**config.mk**
```make
export PLATFORM = asap7
export DESIGN_NAME = vga_sincronizador
export DESIGN_NICKNAME = d
export VERILOG_FILES = /design/src/rtl/vga_pkg.sv /design/src/rtl/contador_modulo.sv /design/src/rtl/vga_sincronizador.sv
export SDC_FILE = /design/constraint.sdc
export NUM_CORES = 1
export LEC_CHECK = 0
export BUFFER_PORTS_ARGS = -buffer_cell BUFx2_ASAP7_75t_R
export CAP_MARGIN = 30
export CORE_MARGIN = 1.5
export CORE_UTILIZATION = 35
export CORNER = BC
export DETAILED_ROUTE_END_ITERATION = 6
export MAX_ROUTING_LAYER = M5
export PLACE_DENSITY = 0.61
export REMOVE_ABC_BUFFERS = 1
export SETUP_SLACK_MARGIN = 40.0
export SYNTH_ARGS = -nofsm -noshare
export SYNTH_HDL_FRONTEND = slang
export SYNTH_HIERARCHICAL = 1
export SYNTH_MINIMUM_KEEP_SIZE = 0
export SYNTH_SLANG_ARGS = --single-unit
```
**constraint.sdc**
```tcl
# times in ps, capacitances in fF
create_clock -name VGA_clk -period 320 [get_ports VGA_clk]
set_input_delay 64 -clock VGA_clk [delete_from_list [all_inputs] [get_ports VGA_clk]]
set_output_delay 64 -clock VGA_clk [all_outputs]
set_load 10 [all_outputs]
```
**src/rtl/vga_pkg.sv**
```systemverilog
`default_nettype none
// ============================================================================
// Module  : vga_pkg
// Purpose : 640x480@60 Hz timing set, derived totals and coordinate widths.
// Rev     : 1.0  initial release
// ============================================================================
package vga_pkg;

    localparam int unsigned c_H_VISIBLE = 640;
    localparam int unsigned c_H_FP      = 16;
    localparam int unsigned c_H_SYNC    = 96;
    localparam int unsigned c_H_BP      = 48;
    localparam int unsigned c_V_VISIBLE = 480;
    localparam int unsigned c_V_FP      = 10;
    localparam int unsigned c_V_SYNC    = 2;
    localparam int unsigned c_V_BP      = 33;

    localparam int unsigned c_H_TOTAL = c_H_VISIBLE + c_H_FP + c_H_SYNC + c_H_BP;
    localparam int unsigned c_V_TOTAL = c_V_VISIBLE + c_V_FP + c_V_SYNC + c_V_BP;

    localparam int unsigned COL_W     = 10;
    localparam int unsigned ROW_W     = 9;
    localparam int unsigned c_V_CNT_W = 10;

endpackage : vga_pkg
`default_nettype wire

```
**src/rtl/contador_modulo.sv**
```systemverilog
`default_nettype none
// ============================================================================
// Module  : contador_modulo
// Purpose : Enabled modulo-MODULO wrap counter exposing its next value.
// Rev     : 1.0  initial release
// ============================================================================
module contador_modulo #(
    parameter int unsigned MODULO = 800,
    parameter int unsigned WIDTH  = 10
) (
    input  logic             clk,
    input  logic             rst_n,
    input  logic             i_en,
    output logic [WIDTH-1:0] o_count_next,
    output logic             o_last_next,
    output logic             o_wrap
);

    localparam logic [WIDTH-1:0] c_LAST = WIDTH'(MODULO - 1);

    logic [WIDTH-1:0] r_count;
    logic [WIDTH-1:0] w_next;
    logic             w_at_last;

    assign w_at_last = (r_count == c_LAST);

    always_comb begin
        w_next = r_count;
        if (i_en) begin
            w_next = w_at_last ? '0 : r_count + WIDTH'(1);
        end
    end

    always_ff @(posedge clk or negedge rst_n) begin
        if (!rst_n) begin
            r_count <= '0;
        end else begin
            r_count <= w_next;
        end
    end

    // Next-value taps let the owner register outputs aligned with the count.
    assign o_count_next = w_next;
    assign o_last_next  = (w_next == c_LAST);
    assign o_wrap       = i_en & w_at_last;

endmodule : contador_modulo
`default_nettype wire

```
**src/rtl/vga_sincronizador.sv**
```systemverilog
`default_nettype none
// ============================================================================
// Module  : vga_sincronizador
// Purpose : VGA raster timing: coordinates, syncs, blanking, line/frame ticks.
//           VGA_SYNC_PIX_DIV2_EN: VGA_clk is 2x pixel rate, enable every 2nd clk.
// Rev     : 1.0  initial release
// ============================================================================
module vga_sincronizador
    import vga_pkg::*;
#(
    parameter int unsigned H_VISIBLE   = c_H_VISIBLE,
    parameter int unsigned H_FP        = c_H_FP,
    parameter int unsigned H_SYNC      = c_H_SYNC,
    parameter int unsigned H_BP        = c_H_BP,
    parameter int unsigned V_VISIBLE   = c_V_VISIBLE,
    parameter int unsigned V_FP        = c_V_FP,
    parameter int unsigned V_SYNC      = c_V_SYNC,
    parameter int unsigned V_BP        = c_V_BP,
    parameter logic        SYNC_ACTIVE = 1'b0
) (
    input  logic             VGA_clk,
    input  logic             rst_n,
    output logic [COL_W-1:0] xCol,
    output logic [ROW_W-1:0] yRow,
    output logic             hsync,
    output logic             vsync,
    output logic             displayArea,
    output logic             line_tick,
    output logic             frame_tick
);

    localparam int unsigned c_H_TOT = H_VISIBLE + H_FP + H_SYNC + H_BP;
    localparam int unsigned c_V_TOT = V_VISIBLE + V_FP + V_SYNC + V_BP;

    localparam logic [COL_W-1:0]     c_H_VIS    = COL_W'(H_VISIBLE);
    localparam logic [COL_W-1:0]     c_HS_START = COL_W'(H_VISIBLE + H_FP);
    localparam logic [COL_W-1:0]     c_HS_END   = COL_W'(H_VISIBLE + H_FP + H_SYNC);
    localparam logic [c_V_CNT_W-1:0] c_V_VIS    = c_V_CNT_W'(V_VISIBLE);
    localparam logic [c_V_CNT_W-1:0] c_VS_START = c_V_CNT_W'(V_VISIBLE + V_FP);
    localparam logic [c_V_CNT_W-1:0] c_VS_END   = c_V_CNT_W'(V_VISIBLE + V_FP + V_SYNC);

    generate
        if ((c_H_TOT > (1 << COL_W)) || (c_V_TOT > (1 << c_V_CNT_W))) begin : g_width_check
            $error("vga_sincronizador: timing totals do not fit the 10-bit counters");
        end
    endgenerate

    logic w_pix_en;

`ifdef VGA_SYNC_PIX_DIV2_EN
    logic r_pix_toggle;

    always_ff @(posedge VGA_clk or negedge rst_n) begin
        if (!rst_n) begin
            r_pix_toggle <= 1'b0;
        end else begin
            r_pix_toggle <= ~r_pix_toggle;
        end
    end

    assign w_pix_en = r_pix_toggle;
`else
    assign w_pix_en = 1'b1;
`endif

    logic [COL_W-1:0]     w_h_next;
    logic [c_V_CNT_W-1:0] w_v_next;
    logic                 w_h_last_next;
    logic                 w_v_last_next;
    logic                 w_h_wrap;
    logic                 w_unused_v_wrap;

    contador_modulo #(
        .MODULO (c_H_TOT),
        .WIDTH  (COL_W)
    ) u_h_cnt (
        .clk          (VGA_clk),
        .rst_n        (rst_n),
        .i_en         (w_pix_en),
        .o_count_next (w_h_next),
        .o_last_next  (w_h_last_next),
        .o_wrap       (w_h_wrap)
    );

    contador_modulo #(
        .MODULO (c_V_TOT),
        .WIDTH  (c_V_CNT_W)
    ) u_v_cnt (
        .clk          (VGA_clk),
        .rst_n        (rst_n),
        .i_en         (w_h_wrap),
        .o_count_next (w_v_next),
        .o_last_next  (w_v_last_next),
        .o_wrap       (w_unused_v_wrap)
    );

    logic w_v_vis_next;
    logic w_hs_next;
    logic w_vs_next;

    assign w_v_vis_next = (w_v_next < c_V_VIS);
    assign w_hs_next    = (w_h_next >= c_HS_START) && (w_h_next < c_HS_END);
    assign w_vs_next    = (w_v_next >= c_VS_START) && (w_v_next < c_VS_END);

    // Outputs are decoded from next counts so they land with xCol, zero skew.
    always_ff @(posedge VGA_clk or negedge rst_n) begin
        if (!rst_n) begin
            xCol        <= '0;
            yRow        <= '0;
            displayArea <= 1'b1;
            hsync       <= ~SYNC_ACTIVE;
            vsync       <= ~SYNC_ACTIVE;
            line_tick   <= 1'b0;
            frame_tick  <= 1'b0;
        end else begin
            xCol        <= w_h_next;
            yRow        <= w_v_vis_next ? w_v_next[ROW_W-1:0] : '0;
            displayArea <= (w_h_next < c_H_VIS) && w_v_vis_next;
            hsync       <= w_hs_next ? SYNC_ACTIVE : ~SYNC_ACTIVE;
            vsync       <= w_vs_next ? SYNC_ACTIVE : ~SYNC_ACTIVE;
            line_tick   <= w_h_last_next;
            frame_tick  <= w_h_last_next && w_v_last_next;
        end
    end

endmodule : vga_sincronizador
`default_nettype wire

```
==> results.sh, run 1 <==
export IMPL_synth_largest_area_cell="DFFASRHQNx1"
export IMPL_m2Wirelength_um=194
export IMPL_synth_fa_ha_area_share_pct=0
export IMPL_synth_top_cell_area_share_pct=56.72
export IMPL_vias_per_cell=5.274
export IMPL_slowest_delay_ps=47
export IMPL_slew_headroom_pct=70.90
export IMPL_postSynthAreaPerCell_um2=0.1564
export IMPL_synth_compound_area_share_pct=3.768
export IMPL_clock_path_buffers=2
export IMPL_yosys_top_cells_count="DFFASRHQNx1, INVx1, AND2x2"
export IMPL_ys_types=30
export IMPL_synthXorXnorAreaFrac_pct=7.090
export IMPL_grt_start_max_net_pins=29
export IMPL_synth_area_um2=29.41
export IMPL_crit_path_frequent_cell="OR3x1"
export IMPL_grt_use_m4_pct=1.123
export IMPL_grt_util_all_layers_pct=5.621
export IMPL_chipWidth_um=12.17
export IMPL_dp_cells=331
export IMPL_yosysWarnings=34
export IMPL_overflow=0
export IMPL_drt_iter0_drc=56
export IMPL_rows=33
export IMPL_worstPathCellList="OR3x1 -> OR4x1 -> OR2x2 -> INVx2 -> INVx3 -> OR4x2 -> OR3x1 -> XOR2x2 -> AND4x2 -> NOR2x2 -> AND2x2"
export IMPL_arrival_ps=334
export IMPL_clkLatencyLatePin_ps=41
export IMPL_hold_viol=0
export IMPL_fp_dieH_um=12.17
export IMPL_place_area_um2=35.78
export IMPL_antenna_left=0
export IMPL_place_congestion=0.5944
export IMPL_fin_crit_ps=295.7
export IMPL_n_fill_cell=416
export IMPL_hpwl_um=361
export IMPL_start_kind="flop"
export IMPL_status="finished clean"
export IMPL_port_buffers=25
export IMPL_clk_pin_slew_worst_paths_ps=30
export IMPL_final_period_utilization_pct=92.40
export IMPL_timing_max_cap_violations=0
export IMPL_routed_wl_um=488
export IMPL_cts_htree_levels=2
export IMPL_wl_m4_um=36
export IMPL_yosysSeqAreaShare_pct=56.72
export IMPL_power_density_cell_area_nw_per_um2=18610
export IMPL_busiest_layer="M2"
export IMPL_drt_first_pass_iters=3
export IMPL_design_area_um2=37.44
export IMPL_rsz0062_at_grt="true"
export IMPL_grt_pass1_vias=1815
export IMPL_syn_inst=188
export IMPL_worst_path_max_delay_cell="DFFASRHQNx1"
export IMPL_hp_class="in -> async"
export IMPL_fmax_mhz=3382
export IMPL_diodes=0
export IMPL_maxSlewViolCount=0
export IMPL_m3_usage_pct=8.565
export IMPL_crit_family="simple AND/OR/NAND/NOR gates"
export IMPL_clock_sinks=44
export IMPL_drc=0
export IMPL_start_util_pct=36.17
export IMPL_power_leakage_uw=0.01854
export IMPL_async_flop_share_pct=100.0
export IMPL_core_um2=81.31
export IMPL_synth_ff_type="DFFASRHQNx1"
export IMPL_cp_max_fo=5
export IMPL_drive_above_1_share_pct=34.88
export IMPL_grt_pass1_wl_um=849
export IMPL_m2_usage_pct=9.313
export IMPL_power_uw=696.9
export IMPL_finalSetupTns_ps=0
export IMPL_synth_most_common_cell="DFFASRHQNx1"
export IMPL_cts_tree="built"
export IMPL_cts_buffers=5
export IMPL_synth_comb_area_leader="simple AND/OR/NAND/NOR gates"
export IMPL_ir_drop_mv=4.408
export IMPL_pin_count=26
export IMPL_worstSetupPathType="reg -> reg"
export IMPL_final_util_pct=46.05
export IMPL_root_buffer="BUFx2"
export IMPL_die_area_um2=148.0
export IMPL_avgRoutedWirePerCell_um=1.406
export IMPL_crit_required_ps=359
export IMPL_synth_area_leaders="DFFASRHQNx1, INVx1, AND2x2"
export IMPL_path_buf_inv=2
export IMPL_finalNonFillerCells=347
export IMPL_syn_to_final_growth_pct=27.32
export IMPL_clock_skew_final_ps=4.547
export IMPL_vias=1830
export IMPL_tightest_slew_ps=93.12
export IMPL_setup_violations=0
export IMPL_synth_seq_cells=44
export IMPL_final_nets=282
export IMPL_endpoint_kind="flop"
export IMPL_dr_wl_m3_um=235
export IMPL_synth_simple_area_share_pct=24.99
export IMPL_cts_hold_buffers=0
## per-stage QoR
step                      hold slack, ps  setup WS (ps)
after floorplan                    38.21         -10.09
after global placement             58.92          7.207
after detailed placement           59.74          4.314
after CTS                          33.50          19.78
after global routing               32.56          16.13
final                              32.52          24.31
## registers in the layout, summed over array words and instances (netlist names)
name	flops
u_v_cnt/r_count	10
hsync	1
displayArea	1
xCol	10
line_tick	1
vsync	1
frame_tick	1
u_h_cnt/r_count	10
yRow	9
## report_power, final
part | total [uW] | switching, uW | internal [uW]
clock | 116 | 67.6 | 48.2
combinational | 308 | 197 | 111
sequential | 273 | 27.3 | 246
total | 697 | 292 | 405
## logic make-up (layout without fill, tap and decap cells)
logic type | count (synthesis) | in the layout
compound gates | 9 | 9
xor+xnor | 13 | 13
buf+inv | 44 | 91
flops | 44 | 44
other cells | 3 | 48
simple gates | 75 | 76
## per-layer routing
layer / vias to the layer above / part of all wire [%]
M7: - / 0
M6: 0 / 0
M5: 0 / 4.5
M4: 21 / 7.4
M3: 75 / 48
M2: 1007 / 40
M1: 727 / -
## final cells by class
cell class	instances	area, um2	area share (%)
inverter	40	1.793	4.790
tie	48	2.100	5.607
multi-input combinational	98	10.75	28.70
timing repair buffer	43	3.455	9.229
sequential	44	16.68	44.55
clock inverter	1	0.07290	0.1947
clock buffer	7	0.6707	1.791
tap	66	1.925	5.140
## worst paths after layout
kind	start	endpoint	slack (ps)	cells past startpoint
worst max-delay path	u_h_cnt/r_count[2]$_DFF_PN0_	yRow[8]$_DFF_PN0_	24	11
worst min-delay path	rst_n	xCol[4]$_DFF_PN0_	33	1
worst max register to register	u_h_cnt/r_count[2]$_DFF_PN0_	yRow[8]$_DFF_PN0_	24	11
worst min register to register	u_v_cnt/r_count[2]$_DFF_PN0_	u_v_cnt/r_count[2]$_DFF_PN0_	59	2
max in group asynchronous	rst_n	u_v_cnt/r_count[1]$_DFF_PN0_	223	2
min in group VGA_clk	u_v_cnt/r_count[2]$_DFF_PN0_	u_v_cnt/r_count[2]$_DFF_PN0_	59	2
## placed cells by master (no fill, tap or decap), types with 8 or more instances in the layout
cell	count
TIEHIx1	48
DFFASRHQNx1	44
INVx1	38
BUFx2	31
BUFx3	17
AND2x2	14
OR3x1	11
NAND2x1	8
## repair_timing
action,4_1_cts,5_1_grt
resized for setup,6,0
pin swaps,21,12
hold endpoints to repair,0,0
setup endpoints to repair,13,13
cloned,1,0
setup buffers,6,1
No activity file was read; power rests on OpenSTA's default activity.
==> inputs of run 2 (changes only) <==
--- a/config.mk
+++ b/config.mk
@@ -10,11 +10,11 @@
 export CORE_MARGIN = 1.5
 export CORE_UTILIZATION = 35
 export CORNER = BC
+export CTS_CLUSTER_DIAMETER = 30
 export DETAILED_ROUTE_END_ITERATION = 6
 export MAX_ROUTING_LAYER = M5
 export PLACE_DENSITY = 0.61
 export REMOVE_ABC_BUFFERS = 1
-export SETUP_SLACK_MARGIN = 40.0
 export SYNTH_ARGS = -nofsm -noshare
 export SYNTH_HDL_FRONTEND = slang
 export SYNTH_HIERARCHICAL = 1
==> run 2 against run 1 <==
  * Cell count decreased by 2.0%
  * Register-to-register slack lost 12 ps
  * Global-route usage decreased by 0.20 points
  * Core utilization is 0.86 points lower
  * Power down 0.30%
  * Sequential share of layout area up 0.85 points
  * First-iteration DRC count up 30%
  * Maximum frequency shrank 4.0%
  * Flip-flop and latch count unchanged
  * Critical path depth stayed put
  * Count of clock-buffer cells in the layout stayed put
  * Highest routed layer unchanged
  * Die area unchanged
==> results.sh, run 2 (synthesized netlist as in run 1, its figures left out) <==
export IMPL_status="finished clean"
export IMPL_clock_path_buffers=2
export IMPL_cp_max_fo=5
export IMPL_overflow=0
export IMPL_dp_cells=331
export IMPL_vias_per_cell=5.188
export IMPL_final_period_utilization_pct=96.24
export IMPL_grt_util_all_layers_pct=5.426
export IMPL_cts_buffers=5
export IMPL_hp_class="in -> async"
export IMPL_fp_dieH_um=12.17
export IMPL_rows=33
export IMPL_ff2ff_setup_slack_ps=12
export IMPL_tightest_slew_ps=92.66
export IMPL_grt_start_max_net_pins=29
export IMPL_hold_viol=0
export IMPL_chipWidth_um=12.17
export IMPL_grt_pass1_vias=1768
export IMPL_clkLatencyLatePin_ps=41
export IMPL_cts_hold_buffers=0
export IMPL_root_buffer="BUFx2"
export IMPL_drt_iter0_drc=73
export IMPL_finalNonFillerCells=340
export IMPL_clk_pin_slew_worst_paths_ps=30
export IMPL_syn_to_final_growth_pct=24.94
export IMPL_start_util_pct=36.17
export IMPL_maxSlewViolCount=0
export IMPL_final_nets=275
export IMPL_routed_wl_um=469
export IMPL_arrival_ps=346
export IMPL_dr_wl_m3_um=217
export IMPL_postCtsSetupRepairBufs=0
export IMPL_cts_tree="built"
export IMPL_avgRoutedWirePerCell_um=1.379
export IMPL_power_density_cell_area_nw_per_um2=18910
export IMPL_antenna_left=0
export IMPL_ir_drop_mv=4.407
export IMPL_r2r_start="u_h_cnt/r_count[2]$_DFF_PN0_"
export IMPL_m2Wirelength_um=194
export IMPL_rsz0062_at_grt="false"
export IMPL_core_um2=81.31
export IMPL_pin_count=26
export IMPL_clock_sinks=44
export IMPL_slew_headroom_pct=71.04
export IMPL_power_uw=694.9
export IMPL_cts_htree_levels=2
export IMPL_crit_required_ps=358
export IMPL_hpwl_um=361
export IMPL_place_congestion=0.5944
export IMPL_drt_first_pass_iters=2
export IMPL_vias=1764
export IMPL_grt_pass1_wl_um=820
export IMPL_fin_crit_ps=308.0
export IMPL_power_leakage_uw=0.01746
export IMPL_drc=0
export IMPL_port_buffers=25
export IMPL_endpoint_kind="flop"
export IMPL_finalSetupTns_ps=0
export IMPL_clock_skew_final_ps=4.760
export IMPL_crit_start="u_h_cnt/r_count[2]$_DFF_PN0_"
export IMPL_wl_m4_um=34
export IMPL_worstSetupPathType="reg -> reg"
export IMPL_most_common_layout_cells="TIEHIx1, DFFASRHQNx1, INVx1, BUFx2, AND2x2"
export IMPL_r2r_end="yRow[4]$_DFF_PN0_"
export IMPL_timing_max_cap_violations=0
export IMPL_diodes=0
export IMPL_setup_violations=0
export IMPL_final_util_pct=45.19
export IMPL_top_regs="u_h_cnt/r_count x10, u_v_cnt/r_count x10, xCol x10"
export IMPL_reg2reg_depth=11
export IMPL_final_common_cell="TIEHIx1"
export IMPL_fmax_mhz=3247
export IMPL_start_kind="flop"
export IMPL_die_area_um2=148.0
export IMPL_drive_above_1_share_pct=32.85
==> run 2: changes by cell type in the layout (fill, tap and decap cells not counted), sizes merged <==
cell and change:
BUF -7
==> run 2: final cells by class <==
type | count | area, um2
sequential | 44 | 16.68
clock buffer | 7 | 0.6707
clock inverter | 1 | 0.07290
tie | 48 | 2.100
multi-input combinational | 98 | 10.75
fill | 415 | 44.57
inverter | 40 | 1.764
timing repair buffer | 36 | 2.785
tap | 66 | 1.925
==> run 2: where the power goes <==
group	switching, uW	internal [uW]	total (uW)
combinational	196	110	306
sequential	27.2	246	273
clock	67.4	48.1	116
total	291	404	695
==> run 2: how the worst max path moves through the flow <==
stage                        end  slack, ps
4_1_cts        yRow[1]$_DFF_PN0_          3
6_report       yRow[4]$_DFF_PN0_         12
5_1_grt        yRow[1]$_DFF_PN0_        0.9
3_5_place_dp   yRow[4]$_DFF_PN0_          4
2_1_floorplan  yRow[0]$_DFF_PN0_        -10
3_3_place_gp   yRow[4]$_DFF_PN0_          7
==> run 2: repair_timing <==
item	CTS	global route
pin swaps	2	1
setup endpoints to repair	9	11
gates resized for setup	2	1
cloned	1	0
==> run 2: routing by layer <==
| metal | part of all wire [%] | global-route usage, % |
|---|---|---|
| M5 | 4.7 | 2.120 |
| M3 | 46 | 8.034 |
| M4 | 7.2 | 1.123 |
| M2 | 41 | 9.166 |
| M6 | 0 | - |
| M7 | 0 | - |
==> run 2: critical path: stages (launching register included) <==
cell	delay (ps)
DFFASRHQNx1	47
OR3x1	25
OR4x1	30
OR2x2	21
INVx1	11
INVx2	10
OR5x1	30
OR3x4	34
XOR2x2	27
AND4x2	35
NOR2x2	16
AND2x2	17
==> run 2: metrics by stage <==
| step | setup WS [ps] | hold slack [ps] | cell area, um2 |
|---|---|---|---|
| floorplan | -10.09 | 38.21 | 31.07 |
| global placement | 7.207 | 58.92 | 35.78 |
| detailed placement | 4.314 | 59.74 | 35.78 |
| CTS | 2.913 | 33.50 | 36.73 |
| global route | 0.8744 | 32.56 | 36.74 |
| finish | 12.03 | 32.32 | 36.74 |
==> inputs of run 3 (changes only) <==
--- a/config.mk
+++ b/config.mk
@@ -7,16 +7,16 @@
 export LEC_CHECK = 0
 export BUFFER_PORTS_ARGS = -buffer_cell BUFx2_ASAP7_75t_R
 export CAP_MARGIN = 30
+export CELL_PAD_IN_SITES_DETAIL_PLACEMENT = 2
+export CELL_PAD_IN_SITES_GLOBAL_PLACEMENT = 2
 export CORE_MARGIN = 1.5
 export CORE_UTILIZATION = 35
 export CORNER = BC
 export CTS_CLUSTER_DIAMETER = 30
 export DETAILED_ROUTE_END_ITERATION = 6
 export MAX_ROUTING_LAYER = M5
-export PLACE_DENSITY = 0.61
+export PLACE_DENSITY = 0.79
 export REMOVE_ABC_BUFFERS = 1
 export SYNTH_ARGS = -nofsm -noshare
 export SYNTH_HDL_FRONTEND = slang
-export SYNTH_HIERARCHICAL = 1
-export SYNTH_MINIMUM_KEEP_SIZE = 0
 export SYNTH_SLANG_ARGS = --single-unit
==> constraint.sdc (replaced) <==
# times in ps, capacitances in fF
create_clock -name VGA_clk -period 325 [get_ports VGA_clk]
set_input_delay 65 -clock VGA_clk [delete_from_list [all_inputs] [get_ports VGA_clk]]
set_output_delay 65 -clock VGA_clk [all_outputs]
set_load 10 [all_outputs]
==> run 3 against run 2 <==
  * Routed wire length rose by 8.7%
  * Sequential share of layout area fell by 3.3 points
  * Die area fell by 11%
  * Via count fell by 2.7%
  * First-iteration DRC count fell by 16%
  * Critical path depth fell by 4
  * Register-to-register slack improved by 18 ps
  * Worst hold slack improved by 8.2 ps
  * Synthesized cell count fell by 8.0%
  * Critical path type unchanged
  * Critical endpoint is now yRow[0]$_DFF_PN0_
  * Flip-flop and latch count fell by 10
  * Non-clock buffer count fell by 8
==> results.sh, run 3 <==
export IMPL_m3_usage_pct=9.763
export IMPL_grt_util_all_layers_pct=6.383
export IMPL_crit_required_ps=350
export IMPL_timing_max_cap_violations=0
export IMPL_endpoint_kind="flop"
export IMPL_syn_to_final_growth_pct=21.48
export IMPL_root_buffer="BUFx2"
export IMPL_syn_inst=173
export IMPL_async_flop_share_pct=100.0
export IMPL_grt_pass1_vias=1687
export IMPL_clock_sinks=34
export IMPL_arrival_ps=319
export IMPL_synth_ff_type="DFFASRHQNx1"
export IMPL_place_congestion=0.5479
export IMPL_yosysSeqAreaShare_pct=51.19
export IMPL_clk_pin_slew_worst_paths_ps=23
export IMPL_busiest_layer="M2"
export IMPL_ff2ff_setup_slack_ps=30
export IMPL_hp_class="in -> async"
export IMPL_clkLatencyLatePin_ps=37
export IMPL_vias_per_cell=5.820
export IMPL_grt_use_m4_pct=1.524
export IMPL_hold_viol=0
export IMPL_n_fill_cell=453
export IMPL_die_area_um2=131.8
export IMPL_drive_above_1_share_pct=29.79
export IMPL_final_nets=236
export IMPL_finalWorstSetupSlack_ps=30.05
export IMPL_diodes=0
export IMPL_synth_area_leaders="DFFASRHQNx1, INVx1, AND2x2"
export IMPL_most_common_layout_cells="INVx1, DFFASRHQNx1, TIEHIx1, BUFx2, AND2x2"
export IMPL_post_cts_resized=0
export IMPL_hpwl_um=398.2
export IMPL_status="finished clean"
export IMPL_rows=30
export IMPL_place_ws_ps=36.41
export IMPL_core_um2=68.23
export IMPL_rsz0062_at_grt="false"
export IMPL_setup_violations=0
export IMPL_design_area_um2=30.59
export IMPL_r2r_start="u_h_cnt.r_count[0]$_DFF_PN0_"
export IMPL_port_buffers=25
export IMPL_cts_hold_buffers=0
export IMPL_yosysWarnings=1
export IMPL_cts_htree_levels=2
export IMPL_m2_usage_pct=10.82
export IMPL_clock_skew_final_ps=3.613
export IMPL_r2r_end="yRow[0]$_DFF_PN0_"
export IMPL_drc=0
export IMPL_overflow=0
export IMPL_top_regs="u_h_cnt.r_count x10, u_v_cnt.r_count x10, yRow x9"
export IMPL_regArea_um2=12.89
export IMPL_start_kind="flop"
export IMPL_drt_iter0_drc=61
export IMPL_fp_dieH_um=11.48
export IMPL_ir_drop_mv=2.093
export IMPL_power_density_cell_area_nw_per_um2=6910
export IMPL_fmax_mhz=3390
export IMPL_pin_count=26
export IMPL_maxSlewViolCount=0
export IMPL_hold_slack_ps=40.56
export IMPL_antenna_left=0
export IMPL_synth_top_cell_area_share_pct=51.19
export IMPL_cp_max_fo=11
export IMPL_clock_path_buffers=2
export IMPL_final_common_cell="INVx1"
export IMPL_drt_first_pass_iters=2
export IMPL_postSynthAreaPerCell_um2=0.1455
export IMPL_worstSetupPathType="reg -> reg"
export IMPL_chipWidth_um=11.48
export IMPL_finalSetupTns_ps=0
export IMPL_synth_seq_cells=34
export IMPL_ys_types=32
export IMPL_cts_buffers=5
export IMPL_synth_most_common_cell="INVx1"
export IMPL_grt_start_max_net_pins=35
export IMPL_reg2reg_depth=7
export IMPL_vias=1717
export IMPL_final_period_utilization_pct=90.75
export IMPL_yosys_top_cells_count="INVx1, DFFASRHQNx1, AND2x2"
export IMPL_postCtsSetupRepairBufs=0
export IMPL_tightest_slew_ps=121.3
export IMPL_grt_pass1_wl_um=841
export IMPL_routed_wl_um=510
export IMPL_fin_crit_ps=294.9
export IMPL_slew_headroom_pct=62.08
export IMPL_synth_largest_area_cell="DFFASRHQNx1"
export IMPL_power_leakage_uw=0.01532
export IMPL_synth_area_um2=25.18
export IMPL_place_area_um2=29.74
export IMPL_multiInputGateArea_um2=9.900
export IMPL_cts_tree="built"
export IMPL_start_util_pct=36.90
export IMPL_avgRoutedWirePerCell_um=1.729
run 3: worst max-delay path, stage by stage, from the launching register on:
cell	delay (ps)
DFFASRHQNx1	58
OR5x2	50
OR5x1	50
BUFx3	28
OR3x1	27
AND4x2	19
AOI21x1	25
AND2x2	22
run 3: per-layer routing:
| layer | routed length, um | vias up |
|---|---|---|
| M7 | 0 | - |
| M6 | 0 | 0 |
| M5 | 20 | 0 |
| M4 | 26 | 20 |
| M3 | 248 | 65 |
| M2 | 214 | 980 |
| M1 | - | 652 |
run 3: kinds of logic after synthesis:
| group | Yosys count | share of synthesized area [%] |
|---|---|---|
| AOI/OAI and AO/OA | 20 | 8.454 |
| xor gates and xnor gates | 7 | 4.459 |
| buffers and inverters | 44 | 9.323 |
| DFF | 34 | 51.19 |
| other | 1 | 0.1737 |
| and+or+nand+nor | 67 | 26.40 |
run 3: worst max-delay path by stage:
stage / from / to / slack [ps]
after floorplan: u_h_cnt.r_count[0]$_DFF_PN0_ / yRow[0]$_DFF_PN0_ / 40
after global placement: u_h_cnt.r_count[0]$_DFF_PN0_ / yRow[3]$_DFF_PN0_ / 39
after detailed placement: u_h_cnt.r_count[0]$_DFF_PN0_ / yRow[3]$_DFF_PN0_ / 36
after CTS: u_h_cnt.r_count[0]$_DFF_PN0_ / yRow[0]$_DFF_PN0_ / 32
after global routing: u_h_cnt.r_count[0]$_DFF_PN0_ / yRow[0]$_DFF_PN0_ / 21
final: u_h_cnt.r_count[0]$_DFF_PN0_ / yRow[0]$_DFF_PN0_ / 30
run 3: per-stage QoR:
step / cells / util [%] / total power (uW)
3_3_place_gp: 287 / 43.59 / 103.4
3_5_place_dp: 287 / 43.59 / 103.4
4_1_cts: 295 / 44.83 / 213.0
2_1_floorplan: 199 / - / 100.0
6_report: 295 / 44.83 / 211.4
5_1_grt: 295 / 44.83 / 218.0
run 3: where the power goes:
group	internal [uW]	switching (uW)	leakage, uW
Sequential	93.3	0	0.00358
Clock	59.1	52.0	0.000641
Combinational	0.227	6.75	0.0111
run 3: final cells by class:
| class | count | share of cell area [%] |
|---|---|---|
| Tie cell | 34 | 4.862 |
| Multi-Input combinational cell | 94 | 32.36 |
| Timing Repair Buffer | 28 | 6.816 |
| Clock buffer | 8 | 2.765 |
| Inverter | 37 | 5.338 |
| Tap cell | 60 | 5.720 |
| Sequential cell | 34 | 42.14 |
